This design was run with modified .lib files in place of the original ASAP7 PDK's. Gate delays, capacitances and power were changed (see the excerpt below), so these are not the results of the original ASAP7. The PDK's .lef, .gds and wire RC files are unchanged.

`src/rtl/eth_tx_frame_arbiter.sv`:
```
// rtl/eth_tx_frame_arbiter.sv - frame-granular round-robin arbiter feeding the 1G MAC tx stream
// Grants one source per frame, forwards through a single output register, aborts stalled frames.
module eth_tx_frame_arbiter #(
    parameter int  PORTS   = 4,
    parameter int  TIMEOUT = 255,
    localparam int GW      = $clog2(PORTS)
) (
    input  logic               tx_clk,
    input  logic               tx_rst,
    input  logic [PORTS*8-1:0] s_axis_tdata,
    input  logic [PORTS-1:0]   s_axis_tvalid,
    output logic [PORTS-1:0]   s_axis_tready,
    input  logic [PORTS-1:0]   s_axis_tlast,
    input  logic [PORTS-1:0]   s_axis_tuser,
    output logic [7:0]         m_axis_tdata,
    output logic               m_axis_tvalid,
    input  logic               m_axis_tready,
    output logic               m_axis_tlast,
    output logic               m_axis_tuser,
    output logic               grant_valid,
    output logic [GW-1:0]      grant_index,
    output logic               frame_abort
);
    localparam int            CW        = (TIMEOUT > 0) ? $clog2(TIMEOUT + 1) : 1;
    localparam logic [CW-1:0] TMAX      = CW'(TIMEOUT);
    localparam logic [GW-1:0] LAST_PORT = GW'(PORTS - 1);
    localparam logic [GW:0]   PORTS_W   = (GW + 1)'(PORTS);

    typedef enum logic [1:0] {IDLE, GRANT, DRAIN} state_t;

    state_t        state_q, state_d;
    logic [GW-1:0] grant_q, grant_d;
    logic [CW-1:0] cnt_q, cnt_d;
    logic [7:0]    tdata_q, tdata_d;
    logic          tvalid_q, tvalid_d;
    logic          tlast_q, tlast_d;
    logic          tuser_q, tuser_d;
    logic          abort_q, abort_d;

    logic          out_ready;
    logic          g_valid, g_last, g_user;
    logic [7:0]    g_data;
    logic          found;
    logic [GW-1:0] scan_idx;
    logic [GW:0]   scan_sum;
    logic [PORTS-1:0] tready;

    assign out_ready = !tvalid_q || m_axis_tready;
    assign g_valid   = s_axis_tvalid[grant_q];
    assign g_last    = s_axis_tlast[grant_q];
    assign g_user    = s_axis_tuser[grant_q];
    assign g_data    = s_axis_tdata[{grant_q, 3'b000} +: 8];

    // Scan starts one past the last grant so the previous winner has lowest priority.
    always_comb begin
        found    = 1'b0;
        scan_idx = grant_q;
        scan_sum = '0;
        for (int i = 1; i <= PORTS; i++) begin
            scan_sum = {1'b0, grant_q} + (GW + 1)'(i);
            if (scan_sum >= PORTS_W) begin
                scan_sum = scan_sum - PORTS_W;
            end
            if (!found && s_axis_tvalid[scan_sum[GW-1:0]]) begin
                found    = 1'b1;
                scan_idx = scan_sum[GW-1:0];
            end
        end
    end

    always_comb begin
        state_d  = state_q;
        grant_d  = grant_q;
        cnt_d    = cnt_q;
        tvalid_d = tvalid_q && !m_axis_tready;
        tdata_d  = tdata_q;
        tlast_d  = tlast_q;
        tuser_d  = tuser_q;
        abort_d  = 1'b0;
        tready   = '0;
        case (state_q)
            IDLE: begin
                if (found) begin
                    grant_d = scan_idx;
                    cnt_d   = '0;
                    state_d = GRANT;
                end
            end
            GRANT: begin
                tready[grant_q] = out_ready;
                if (g_valid && out_ready) begin
                    tvalid_d = 1'b1;
                    tdata_d  = g_data;
                    tlast_d  = g_last;
                    tuser_d  = g_user;
                    cnt_d    = '0;
                    if (g_last) begin
                        state_d = IDLE;
                    end
                end else if (TIMEOUT > 0 && !g_valid) begin
                    if (cnt_q == TMAX) begin
                        // Terminate the frame with an errored beat so the MAC discards it.
                        if (out_ready) begin
                            tvalid_d = 1'b1;
                            tdata_d  = 8'h00;
                            tlast_d  = 1'b1;
                            tuser_d  = 1'b1;
                            abort_d  = 1'b1;
                            cnt_d    = '0;
                            state_d  = DRAIN;
                        end
                    end else begin
                        cnt_d = cnt_q + CW'(1);
                    end
                end
            end
            DRAIN: begin
                tready[grant_q] = 1'b1;
                if (g_valid && g_last) begin
                    state_d = IDLE;
                end
            end
            default: state_d = IDLE;
        endcase
    end

    always_ff @(posedge tx_clk or posedge tx_rst) begin
        if (tx_rst) begin
            state_q  <= IDLE;
            grant_q  <= LAST_PORT;
            cnt_q    <= '0;
            tvalid_q <= 1'b0;
            tdata_q  <= 8'h00;
            tlast_q  <= 1'b0;
            tuser_q  <= 1'b0;
            abort_q  <= 1'b0;
        end else begin
            state_q  <= state_d;
            grant_q  <= grant_d;
            cnt_q    <= cnt_d;
            tvalid_q <= tvalid_d;
            tdata_q  <= tdata_d;
            tlast_q  <= tlast_d;
            tuser_q  <= tuser_d;
            abort_q  <= abort_d;
        end
    end

    assign s_axis_tready = tready;
    assign m_axis_tdata  = tdata_q;
    assign m_axis_tvalid = tvalid_q;
    assign m_axis_tlast  = tlast_q;
    assign m_axis_tuser  = tuser_q;
    assign grant_valid   = (state_q != IDLE);
    assign grant_index   = grant_q;
    assign frame_abort   = abort_q;
endmodule
```
`config.mk`:
```
export PLATFORM = asap7
export DESIGN_NAME = eth_tx_frame_arbiter
export DESIGN_NICKNAME = d
export VERILOG_FILES = /design/src/rtl/eth_tx_frame_arbiter.sv
export SDC_FILE = /design/constraint.sdc
export NUM_CORES = 1
export LEC_CHECK = 0
export BUFFER_PORTS_ARGS = -buffer_cell BUFx2_ASAP7_75t_R
export CAP_MARGIN = 20
export CORE_MARGIN = 2
export CORE_UTILIZATION = 54
export CORNER = TC
export CTS_BUF_LIST = BUFx8_ASAP7_75t_R
export CTS_CLUSTER_SIZE = 28
export DETAILED_ROUTE_END_ITERATION = 12
export PLACE_DENSITY = 0.89
export SLEW_MARGIN = 20
export SYNTH_ARGS = -nofsm -noshare
export SYNTH_HDL_FRONTEND = slang
export SYNTH_SLANG_ARGS = --single-unit
export TC_NLDM_LIB_FILES = /design/modified/asap7sc7p5t_AO_RVT_TT_nldm_211120.lib /design/modified/asap7sc7p5t_INVBUF_RVT_TT_nldm_220122.lib /design/modified/asap7sc7p5t_OA_RVT_TT_nldm_211120.lib /design/modified/asap7sc7p5t_SIMPLE_RVT_TT_nldm_211120.lib /design/modified/asap7sc7p5t_SEQ_RVT_TT_nldm_220123.lib
export TNS_END_PERCENT = 1
```
`constraint.sdc`:
```
# times in ps, capacitances in fF
create_clock -name tx_clk -period 498 [get_ports tx_clk]
set_input_delay 149.4 -clock tx_clk [delete_from_list [all_inputs] [get_ports tx_clk]]
set_output_delay 149.4 -clock tx_clk [all_outputs]
set_load 2 [all_outputs]
```
`asap7_excerpts/config.mk`:
```
# From asap7/config.mk (excerpt)
# A value set with ?= is a default, which the design's own settings replace.
export DONT_USE_CELLS          = *x1p*_ASAP7* *xp*_ASAP7*
export DONT_USE_CELLS          += SDF* ICG*
export PLACE_DENSITY ?= 0.60
export MIN_ROUTING_LAYER       ?= M2
export MIN_CLK_ROUTING_LAYER   ?= M4
export MAX_ROUTING_LAYER       ?= M7
```
`asap7_excerpts/tech.lef`:
```
# From asap7/lef/asap7_tech_1x_201209.lef (excerpt)
LAYER M2
  TYPE ROUTING ;
  DIRECTION HORIZONTAL ;
  WIDTH 0.018 ;
  PITCH 0.045 0.036 ;
END M2
LAYER M3
  TYPE ROUTING ;
  DIRECTION VERTICAL ;
  PITCH 0.036 ;
  WIDTH 0.018 ;
END M3
LAYER M4
  TYPE ROUTING ;
  DIRECTION HORIZONTAL ;
  PITCH 0.048 ;
  WIDTH 0.024 ;
END M4
LAYER M5
  TYPE ROUTING ;
  DIRECTION VERTICAL ;
  PITCH 0.048 ;
  WIDTH 0.024 ;
END M5
LAYER M6
  TYPE ROUTING ;
  DIRECTION HORIZONTAL ;
  PITCH 0.064 ;
  WIDTH 0.032 ;
END M6
LAYER M7
  TYPE ROUTING ;
  DIRECTION VERTICAL ;
  PITCH 0.064 ;
  WIDTH 0.032 ;
  TYPE ROUTING ;
  DIRECTION VERTICAL ;
END M7
# From asap7/lef/asap7sc7p5t_28_R_1x_220121a.lef (excerpt)
SITE asap7sc7p5t
  CLASS CORE ;
  SIZE 0.054 BY 0.270 ;
END asap7sc7p5t
```
`asap7_excerpts/setRC.tcl`:
```
# From asap7/setRC.tcl (excerpt)
# Resistance in kohm and capacitance in fF, per um of wire. Final timing uses extracted values instead.
set_layer_rc -layer M2 -resistance 4.62311E-02 -capacitance 1.84542E-01
set_layer_rc -layer M3 -resistance 3.63251E-02 -capacitance 1.53955E-01
set_layer_rc -layer M4 -resistance 2.03083E-02 -capacitance 1.89434E-01
set_layer_rc -layer M5 -resistance 1.93005E-02 -capacitance 1.71593E-01
set_layer_rc -layer M6 -resistance 1.18619E-02 -capacitance 1.76146E-01
set_layer_rc -layer M7 -resistance 1.25311E-02 -capacitance 1.47030E-01
set_wire_rc -signal -resistance 3.23151E-02 -capacitance 1.73323E-01
set_wire_rc -clock -resistance 5.13971E-02 -capacitance 1.44549E-01
```
`asap7_excerpts/modified/cells.lib`:
```
/* modified .lib: these are not the original PDK's values */
/* Excerpt of the modified library that the flow read. It holds, for a selection of cell families,
   the type with the most total area after synthesis. Some cells of the worst setup path after
   layout are included. Some of that path's arcs have their delay table, with only the index points
   near the path's slews and loads. Where several tables fit an arc's edges, the slowest sets its
   delay; tables that set no delay on this path are left out. Further tables are examples, with
   their first few index points only. All files have the units and conditions of the first. Other
   cells, attributes and tables are omitted. */
/* /design/modified/asap7sc7p5t_AO_RVT_TT_nldm_211120.lib (modified) */
library (asap7sc7p5t_AO_RVT_TT_nldm_211120) {
  delay_model : table_lookup;
  capacitive_load_unit (1,ff);
  leakage_power_unit : "1pW";
  time_unit : "1ps";
  voltage_unit : "1V";
  nom_voltage : 0.7;
  lu_table_template (delay_template_7x7_x1) {
    variable_1 : input_net_transition;
    variable_2 : total_output_net_capacitance;
  }
  power_lut_template (power_template_7x7_x1) {
    variable_1 : input_transition_time;
    variable_2 : total_output_net_capacitance;
  }
  cell (AO21x1_ASAP7_75t_R) {
    area : 0.08748;
    leakage_power () {
      value : 158.946;
    }
    pin (Y) {
      direction : output;
      function : "(A1 * A2) + (B)";
      max_capacitance : 46.08;
      timing () {
        related_pin : "B";
        timing_sense : positive_unate;
        timing_type : combinational;
        when : "(!A1 * A2)";
        cell_fall (delay_template_7x7_x1) {
          index_1 ("10, 20");
          index_2 ("1.44, 2.88, 5.76");
          values ( \
            "36.9116, 44.6489, 58.8751", \
            "40.6434, 48.3936, 62.6304" \
          );
        }
      }
      internal_power () {
        related_pin : "B";
        when : "(!A1 * !A2)";
        rise_power (power_template_7x7_x1) {
          index_1 ("5, 10");
          index_2 ("0.72, 1.44");
          values ( \
            "0.093997, 0.0977672", \
            "0.0901282, 0.0936854" \
          );
        }
      }
    }
    pin (A1) {
      direction : input;
      capacitance : 0.511543;
      rise_capacitance : 0.511543;
      fall_capacitance : 0.503681;
    }
    pin (A2) {
      direction : input;
      capacitance : 0.524418;
      rise_capacitance : 0.524418;
      fall_capacitance : 0.524041;
    }
    pin (B) {
      direction : input;
      capacitance : 0.525078;
      rise_capacitance : 0.519349;
      fall_capacitance : 0.525078;
    }
  }
}
/* /design/modified/asap7sc7p5t_INVBUF_RVT_TT_nldm_220122.lib (modified) */
library (asap7sc7p5t_INVBUF_RVT_TT_nldm_211120) {
  lu_table_template (delay_template_7x7_x1) {
    variable_1 : input_net_transition;
    variable_2 : total_output_net_capacitance;
  }
  cell (BUFx2_ASAP7_75t_R) {
    area : 0.0729;
    leakage_power () {
      value : 251.024;
    }
    pin (Y) {
      direction : output;
      function : "A";
      max_capacitance : 92.16;
      timing () {
        related_pin : "A";
        timing_sense : positive_unate;
        timing_type : combinational;
        cell_fall (delay_template_7x7_x1) {
          index_1 ("5, 10, 20");
          index_2 ("1.44, 2.88");
          values ( \
            "15.1446, 17.6445", \
            "16.5265, 19.0443", \
            "19.5441, 21.9917" \
          );
        }
      }
    }
    pin (A) {
      direction : input;
      capacitance : 0.507565;
      rise_capacitance : 0.507565;
      fall_capacitance : 0.507518;
    }
  }
  cell (INVx1_ASAP7_75t_R) {
    area : 0.04374;
    leakage_power () {
      value : 59.8558;
    }
    pin (Y) {
      direction : output;
      function : "!A";
      max_capacitance : 46.08;
      timing () {
        related_pin : "A";
        timing_sense : negative_unate;
        timing_type : combinational;
        cell_rise (delay_template_7x7_x1) {
          index_1 ("5, 10, 20");
          index_2 ("0.72, 1.44, 2.88");
          values ( \
            "8.08137, 11.5143, 18.2233", \
            "10.1783, 13.5906, 20.2561", \
            "13.564, 17.8643, 24.7626" \
          );
        }
      }
    }
    pin (A) {
      direction : input;
      capacitance : 0.545537;
      rise_capacitance : 0.545537;
      fall_capacitance : 0.545289;
    }
  }
}
/* /design/modified/asap7sc7p5t_OA_RVT_TT_nldm_211120.lib (modified) */
library (asap7sc7p5t_OA_RVT_TT_nldm_211120) {
  lu_table_template (delay_template_7x7_x1) {
    variable_1 : input_net_transition;
    variable_2 : total_output_net_capacitance;
  }
  cell (OA211x2_ASAP7_75t_R) {
    area : 0.11664;
    leakage_power () {
      value : 228.162;
    }
    pin (Y) {
      direction : output;
      function : "(A1 * B * C) + (A2 * B * C)";
      max_capacitance : 92.16;
    }
    pin (A1) {
      direction : input;
      capacitance : 0.444164;
      rise_capacitance : 0.439642;
      fall_capacitance : 0.444164;
    }
    pin (A2) {
      direction : input;
      capacitance : 0.470386;
      rise_capacitance : 0.470152;
      fall_capacitance : 0.470386;
    }
    pin (B) {
      direction : input;
      capacitance : 0.358369;
      rise_capacitance : 0.358369;
      fall_capacitance : 0.35267;
    }
    pin (C) {
      direction : input;
      capacitance : 0.368053;
      rise_capacitance : 0.368053;
      fall_capacitance : 0.360229;
    }
  }
  cell (OA21x2_ASAP7_75t_R) {
    area : 0.10206;
    pin (Y) {
      direction : output;
      function : "(A1 * B) + (A2 * B)";
      max_capacitance : 92.16;
      timing () {
        related_pin : "A2";
        timing_sense : positive_unate;
        timing_type : combinational;
        cell_fall (delay_template_7x7_x1) {
          index_1 ("5, 10, 20");
          index_2 ("1.44, 2.88, 5.76");
          values ( \
            "19.4747, 22.3064, 27.0133", \
            "20.5925, 23.4334, 28.1286", \
            "23.176, 26.0158, 30.723" \
          );
        }
      }
    }
    pin (A1) {
      direction : input;
      capacitance : 0.504762;
      rise_capacitance : 0.497902;
      fall_capacitance : 0.504762;
    }
    pin (A2) {
      direction : input;
      capacitance : 0.532251;
      rise_capacitance : 0.531371;
      fall_capacitance : 0.532251;
    }
    pin (B) {
      direction : input;
      capacitance : 0.521115;
      rise_capacitance : 0.521115;
      fall_capacitance : 0.514251;
    }
  }
}
/* /design/modified/asap7sc7p5t_SIMPLE_RVT_TT_nldm_211120.lib (modified) */
library (asap7sc7p5t_SIMPLE_RVT_TT_nldm_211120) {
  lu_table_template (delay_template_7x7_x1) {
    variable_1 : input_net_transition;
    variable_2 : total_output_net_capacitance;
  }
  power_lut_template (power_template_7x7_x1) {
    variable_1 : input_transition_time;
    variable_2 : total_output_net_capacitance;
  }
  cell (AND2x2_ASAP7_75t_R) {
    area : 0.08748;
    leakage_power () {
      value : 232.168;
    }
    pin (Y) {
      direction : output;
      function : "(A * B)";
      max_capacitance : 92.16;
      timing () {
        related_pin : "B";
        timing_sense : positive_unate;
        timing_type : combinational;
        cell_fall (delay_template_7x7_x1) {
          index_1 ("10, 20, 40");
          index_2 ("1.44, 2.88");
          values ( \
            "18.8351, 21.6666", \
            "22.179, 24.9921", \
            "28.0577, 30.9685" \
          );
        }
      }
      internal_power () {
        related_pin : "B";
        rise_power (power_template_7x7_x1) {
          index_1 ("5, 10, 20");
          index_2 ("1.44, 2.88");
          values ( \
            "0.157587, 0.164722", \
            "0.154544, 0.1616", \
            "0.149061, 0.153156" \
          );
        }
      }
    }
    pin (A) {
      direction : input;
      capacitance : 0.497826;
      rise_capacitance : 0.497826;
      fall_capacitance : 0.484206;
    }
    pin (B) {
      direction : input;
      capacitance : 0.542112;
      rise_capacitance : 0.541806;
      fall_capacitance : 0.542112;
    }
  }
  cell (NAND2x1_ASAP7_75t_R) {
    area : 0.08748;
    leakage_power () {
      value : 96.7096;
    }
    pin (Y) {
      direction : output;
      function : "(!A) + (!B)";
      max_capacitance : 46.08;
      timing () {
        related_pin : "A";
        timing_sense : negative_unate;
        timing_type : combinational;
        cell_rise (delay_template_7x7_x1) {
          index_1 ("5, 10");
          index_2 ("0.72, 1.44, 2.88");
          values ( \
            "13.1789, 16.9435, 24.286", \
            "15.3575, 19.2456, 26.5636" \
          );
        }
      }
    }
    pin (A) {
      direction : input;
      capacitance : 1.03969;
      rise_capacitance : 1.03969;
      fall_capacitance : 1.00167;
    }
    pin (B) {
      direction : input;
      capacitance : 1.03985;
      rise_capacitance : 1.03829;
      fall_capacitance : 1.03985;
    }
  }
  cell (NOR2x1_ASAP7_75t_R) {
    area : 0.08748;
    leakage_power () {
      value : 92.731;
    }
    pin (Y) {
      direction : output;
      function : "(!A * !B)";
      max_capacitance : 46.08;
      timing () {
        related_pin : "A";
        timing_sense : negative_unate;
        timing_type : combinational;
        cell_rise (delay_template_7x7_x1) {
          index_1 ("5, 10, 20");
          index_2 ("0.72, 1.44, 2.88");
          values ( \
            "11.3003, 14.7164, 21.4461", \
            "13.1311, 16.5741, 23.3388", \
            "16.0377, 19.869, 26.6699" \
          );
        }
      }
    }
    pin (A) {
      direction : input;
      capacitance : 0.86117;
      rise_capacitance : 0.828819;
      fall_capacitance : 0.86117;
    }
    pin (B) {
      direction : input;
      capacitance : 0.874775;
      rise_capacitance : 0.874775;
      fall_capacitance : 0.872651;
    }
  }
  cell (OR2x2_ASAP7_75t_R) {
    area : 0.08748;
    leakage_power () {
      value : 231.286;
    }
    pin (Y) {
      direction : output;
      function : "(A) + (B)";
      max_capacitance : 92.16;
      timing () {
        related_pin : "A";
        timing_sense : positive_unate;
        timing_type : combinational;
        cell_rise (delay_template_7x7_x1) {
          index_1 ("5, 10");
          index_2 ("1.44, 2.88");
          values ( \
            "24.6709, 29.1695", \
            "27.0233, 31.5431" \
          );
        }
      }
    }
    pin (A) {
      direction : input;
      capacitance : 0.456045;
      rise_capacitance : 0.445912;
      fall_capacitance : 0.456045;
    }
    pin (B) {
      direction : input;
      capacitance : 0.468688;
      rise_capacitance : 0.468688;
      fall_capacitance : 0.467603;
    }
  }
  cell (TIEHIx1_ASAP7_75t_R) {
    area : 0.04374;
    leakage_power () {
      value : 1.35032;
    }
    pin (H) {
      direction : output;
      function : "1";
    }
  }
}
/* /design/modified/asap7sc7p5t_SEQ_RVT_TT_nldm_220123.lib (modified) */
library (asap7sc7p5t_SEQ_RVT_TT_nldm_220123) {
  lu_table_template (delay_template_7x7) {
    variable_1 : input_net_transition;
    variable_2 : total_output_net_capacitance;
  }
  power_lut_template (passive_power_template_7x1) {
    variable_1 : input_transition_time;
  }
  cell (DFFASRHQNx1_ASAP7_75t_R) {
    area : 0.37908;
    leakage_power () {
      value : 600.194;
    }
    pin (QN) {
      direction : output;
      function : "IQN";
      max_capacitance : 46.08;
      timing () {
        related_pin : "CLK";
        timing_sense : non_unate;
        timing_type : rising_edge;
        cell_rise (delay_template_7x7) {
          index_1 ("5, 10, 20");
          index_2 ("0.72, 1.44, 2.88");
          values ( \
            "60.0046, 66.0729, 76.0519", \
            "62.0225, 68.0889, 78.0746", \
            "65.9483, 72.0349, 82.0099" \
          );
        }
      }
    }
    pin (CLK) {
      direction : input;
      capacitance : 0.41198;
      rise_capacitance : 0.41198;
      fall_capacitance : 0.410375;
      internal_power () {
        when : "(!D * !RESETN * !SETN * !QN)";
        rise_power (passive_power_template_7x1) {
          index_1 ("5, 10");
          values ( \
            "0.168219, 0.166388" \
          );
        }
      }
    }
    pin (D) {
      direction : input;
      capacitance : 0.499894;
      rise_capacitance : 0.499894;
      fall_capacitance : 0.497292;
    }
    pin (RESETN) {
      direction : input;
      capacitance : 0.658413;
      rise_capacitance : 0.658413;
      fall_capacitance : 0.656218;
    }
    pin (SETN) {
      direction : input;
      capacitance : 0.960711;
      rise_capacitance : 0.958744;
      fall_capacitance : 0.960711;
    }
    ff (IQN,IQNN) {
      clear : "!SETN";
      clocked_on : "CLK";
      next_state : "!D";
      preset : "!RESETN";
    }
  }
}
```
(results with the modified .lib)
# Use of the excerpt's cells after synthesis
# synth_cell_usage
lib_cell	count	area_um2
DFFASRHQNx1	24	9.098
AO21x1	40	3.499
AND2x2	23	2.012
OA211x2	12	1.400
INVx1	31	1.356
OR2x2	14	1.225
BUFx2	13	0.948
OA21x2	8	0.816
NAND2x1	8	0.700
NOR2x1	5	0.437
TIEHIx1	1	0.044
other types (15)	43	4.753
all cells	222	26.288

# Worst setup path after layout, arc by arc
# Loads are pin plus wire capacitance. Wire resistance can move a delay away from a plain table lookup.
# layout_path_start
kind	input -> output
port_arrival_ps	149.4
# layout_arcs
lib_cell	pins	edges	input_wire_delay_ps	in_slew_ps	fanout	output_load_fF	arc_delay_ps
BUFx2	A to Y	fall to fall	0.1	0.4	3	2.39	15.4
OA21x2	A2 to Y	fall to fall	0.2	10.6	3	3.67	24.7
AO21x1	B to Y	fall to fall	0.5	16.6	4	3.05	47.7
AND2x2	B to Y	fall to fall	0.5	38.5	1	0.54	25.8
BUFx2	A to Y	fall to fall	0.0	7.2	1	2.33	17.2
# layout_path_end
arrival_ps	281.7
required_time_ps	348.6
setup_slack_ps	66.9

(results with the modified .lib)
==> impl_metrics.ini <==
[die]
start_util_pct = 56.34
die_h_um = 10.98
dieArea_um2 = 120.5
dieWidth_um = 10.98
rows = 25
boundaryPins = 66
fp.coreArea_um2 = 46.66

[worst_setup_path]
reg2reg_from = cnt_q[0]
startpoint_type = primary input
worstPathRequired_ps = 349
rr_worst_depth = 6
cp_max_fo = 4
end_kind = primary output
cp.arrival_ps = 282
path_class = in -> out
r2r_slack_ps = 111
timing.rr.end = cnt_q[5]

[drt]
totalWireLength_um = 628
route.detailed.drc = 0
drt-pass1-iter-count = 4
wire_per_inst_um = 1.769
antenna_left = 0
drtIter0Drc = 89
vias = 2285
vias_per_cell = 6.437

[sta]
timing.final.crit_share_pct = 86.57
finalSetupViolCount = 0
whs_ps = 71.39
hold_violations = 0
slew_headroom_pct = 63.83
max_freq_ghz = 2.320
tightest_slew_ps = 115.7
drv_slew = 0
grt_setup_unrepaired = no
skew_ps = 1.184
finalSetupTns_ps = 0
period_minus_slack_ps = 431.1

[grt]
grt_pass1_vias = 2114
grt_max_degree = 36
overflow = 0
grtUsagem3_pct = 11.15
grt-busiest-layer = M2
m4_usage_pct = 2.395
groute.usage.overall_pct = 6.109
grt_pass1_wl_um = 987
m2_usage_pct = 12.26

[placement]
place_congestion = 0.5692
hpwl_um = 520.1
port_buffers = 65
dpl.cell_count = 352

[synth]
yosys-top-cells-area = DFFASRHQNx1 (35%), AO21x1 (13%), AND2x2 (7.7%)
synthArstFlopShare_pct = 100.0
synthesis.area_um2 = 26.29
netlist-cell-type-count = 26
syn_area_per_cell_um2 = 0.1184
syn_inst = 222
yosysMostFrequentCell = AO21x1
ys_ff_latch = 24
yosysWarnings = 1
yosysSeqAreaShare_pct = 34.61
yosysTopAreaCellShare_pct = 34.61
yosys-top-cells-count = AO21x1 (40), INVx1 (31), DFFASRHQNx1 (24), AND2x2 (23), OR2x2 (14)
synth-main-ff-cell = DFFASRHQNx1
yosysTopAreaCell = DFFASRHQNx1

[power_and_ir_drop]
swShare_pct = 48.20
p_clk_share_pct = 9.5
power_density_mw_per_mm2 = 10070
p_leak_uw = 0.03941
switchingPower_uw = 162.7
ir_drop_uv = 2330
p_comb_share_pct = 72.8
seqPwrFrac_pct = 17.7
p_int_uw = 174.8

[clocking]
path_clk_slew_ps = 12
cts_num_sinks = 24
cts_htree_levels = 1
cts_setup_buffers = 0
cts_resized = 0
cts_made_buffers = 3
cts_max_path_buffers = 2
cts_root_buf = BUFx8
hold_buffers = 0
cts_tree = done
insertion_delay_ps = 36

[layout]
drive_gt1_share_pct = 44.59
n_antenna_cell = 0
nets = 354
n_fill_cell = 275
fin_util_pct = 71.81
fin_cells = 355
syn_to_final_growth_pct = 27.45

[outcome]
status = finished clean

[job]
maxCapViolCount = 0

[worst_hold_path]
holdPathEnd = cnt_q[7]
worstHoldStart = cnt_q[7]
min_path_type = reg -> reg
hold_path_depth = 2
==> worst max-delay path by stage <==
stage,start,to,slack (ps)
finish,m_axis_tready,s_axis_tready[3],67
floorplan,m_axis_tready,s_axis_tready[3],109
detailed placement,m_axis_tready,s_axis_tready[3],70
CTS,m_axis_tready,s_axis_tready[3],69
global placement,m_axis_tready,s_axis_tready[3],71
global route,state_q[1],s_axis_tready[3],65
==> final cells by class <==
type                       count  area, um2  area share, %
tap                           50      1.458          4.352
sequential                    24      9.098          27.15
clock buffer                   3     0.5249          1.567
multi-input combinational    152      14.78          44.13
tie                           24      1.050          3.133
timing repair buffer          70      5.176          15.45
inverter                      32      1.414          4.221
==> power by group through the flow <==
stage,clock (uW),combinational (uW),sequential (uW)
2_1_floorplan,0,204,57.8
3_3_place_gp,0,242,59.5
3_5_place_dp,0,245,60.3
4_1_cts,32.3,246,59.8
5_1_grt,34.3,259,60.8
6_report,32.2,246,59.7
==> critical path, cell delays in order <==
cell and delay, ps:
BUFx2 15, OA21x2 25, AO21x1 48, AND2x2 26, BUFx2 17
==> per-stage QoR <==
step / setup slack, ps / instance area, um2 / total power (uW)
2_1_floorplan: 108.8 / 27.29 / 261.7
3_3_place_gp: 71.21 / 32.98 / 301.2
3_5_place_dp: 69.87 / 32.98 / 305.6
4_1_cts: 68.98 / 33.50 / 338.4
5_1_grt: 64.72 / 33.50 / 353.7
6_report: 66.88 / 33.50 / 337.5
==> registers in the layout, indices dropped and copies added, names as in the netlist <==
name and flops:
cnt_q 8, m_axis_tdata 8, grant_index 2, state_q 2, frame_abort 1, m_axis_tlast 1, m_axis_tuser 1, m_axis_tvalid 1
==> layer usage <==
layer / vias to the layer above / wire length, um
M3: 149 / 270
M7: - / 0
M2: 1186 / 220
M6: 0 / 0
M5: 0 / 73
M4: 46 / 63
M1: 904 / -
==> logic make-up (layout without fill, tap and decap cells) <==
group           count (synthesis)  in the layout  synth area share (%)
flops                          24             24                 34.61
compound gates                 77             77                 29.84
other cells                     1             24                0.1664
buf+inv                        45            105                 8.985
simple gates                   75             75                 26.40
==> cells in the final DEF, fill, tap and decap left out, types with 2 or more instances in the layout <==
cell type	instances
OR5x1	5
OR3x1	4
AO21x2	3
BUFx2	65
AO21x1	40
AND4x1	7
DFFASRHQNx1	24
OAI21x1	7
INVx1	31
OR2x2	14
AOI21x1	2
AND2x2	23
BUFx3	5
BUFx8	3
OA211x2	12
TIEHIx1	24
AOI22x1	2
NOR2x1	5
AND3x1	4
OR4x1	3
NAND2x1	8
OA21x2	8
No activity file was read; power rests on OpenSTA's default activity.
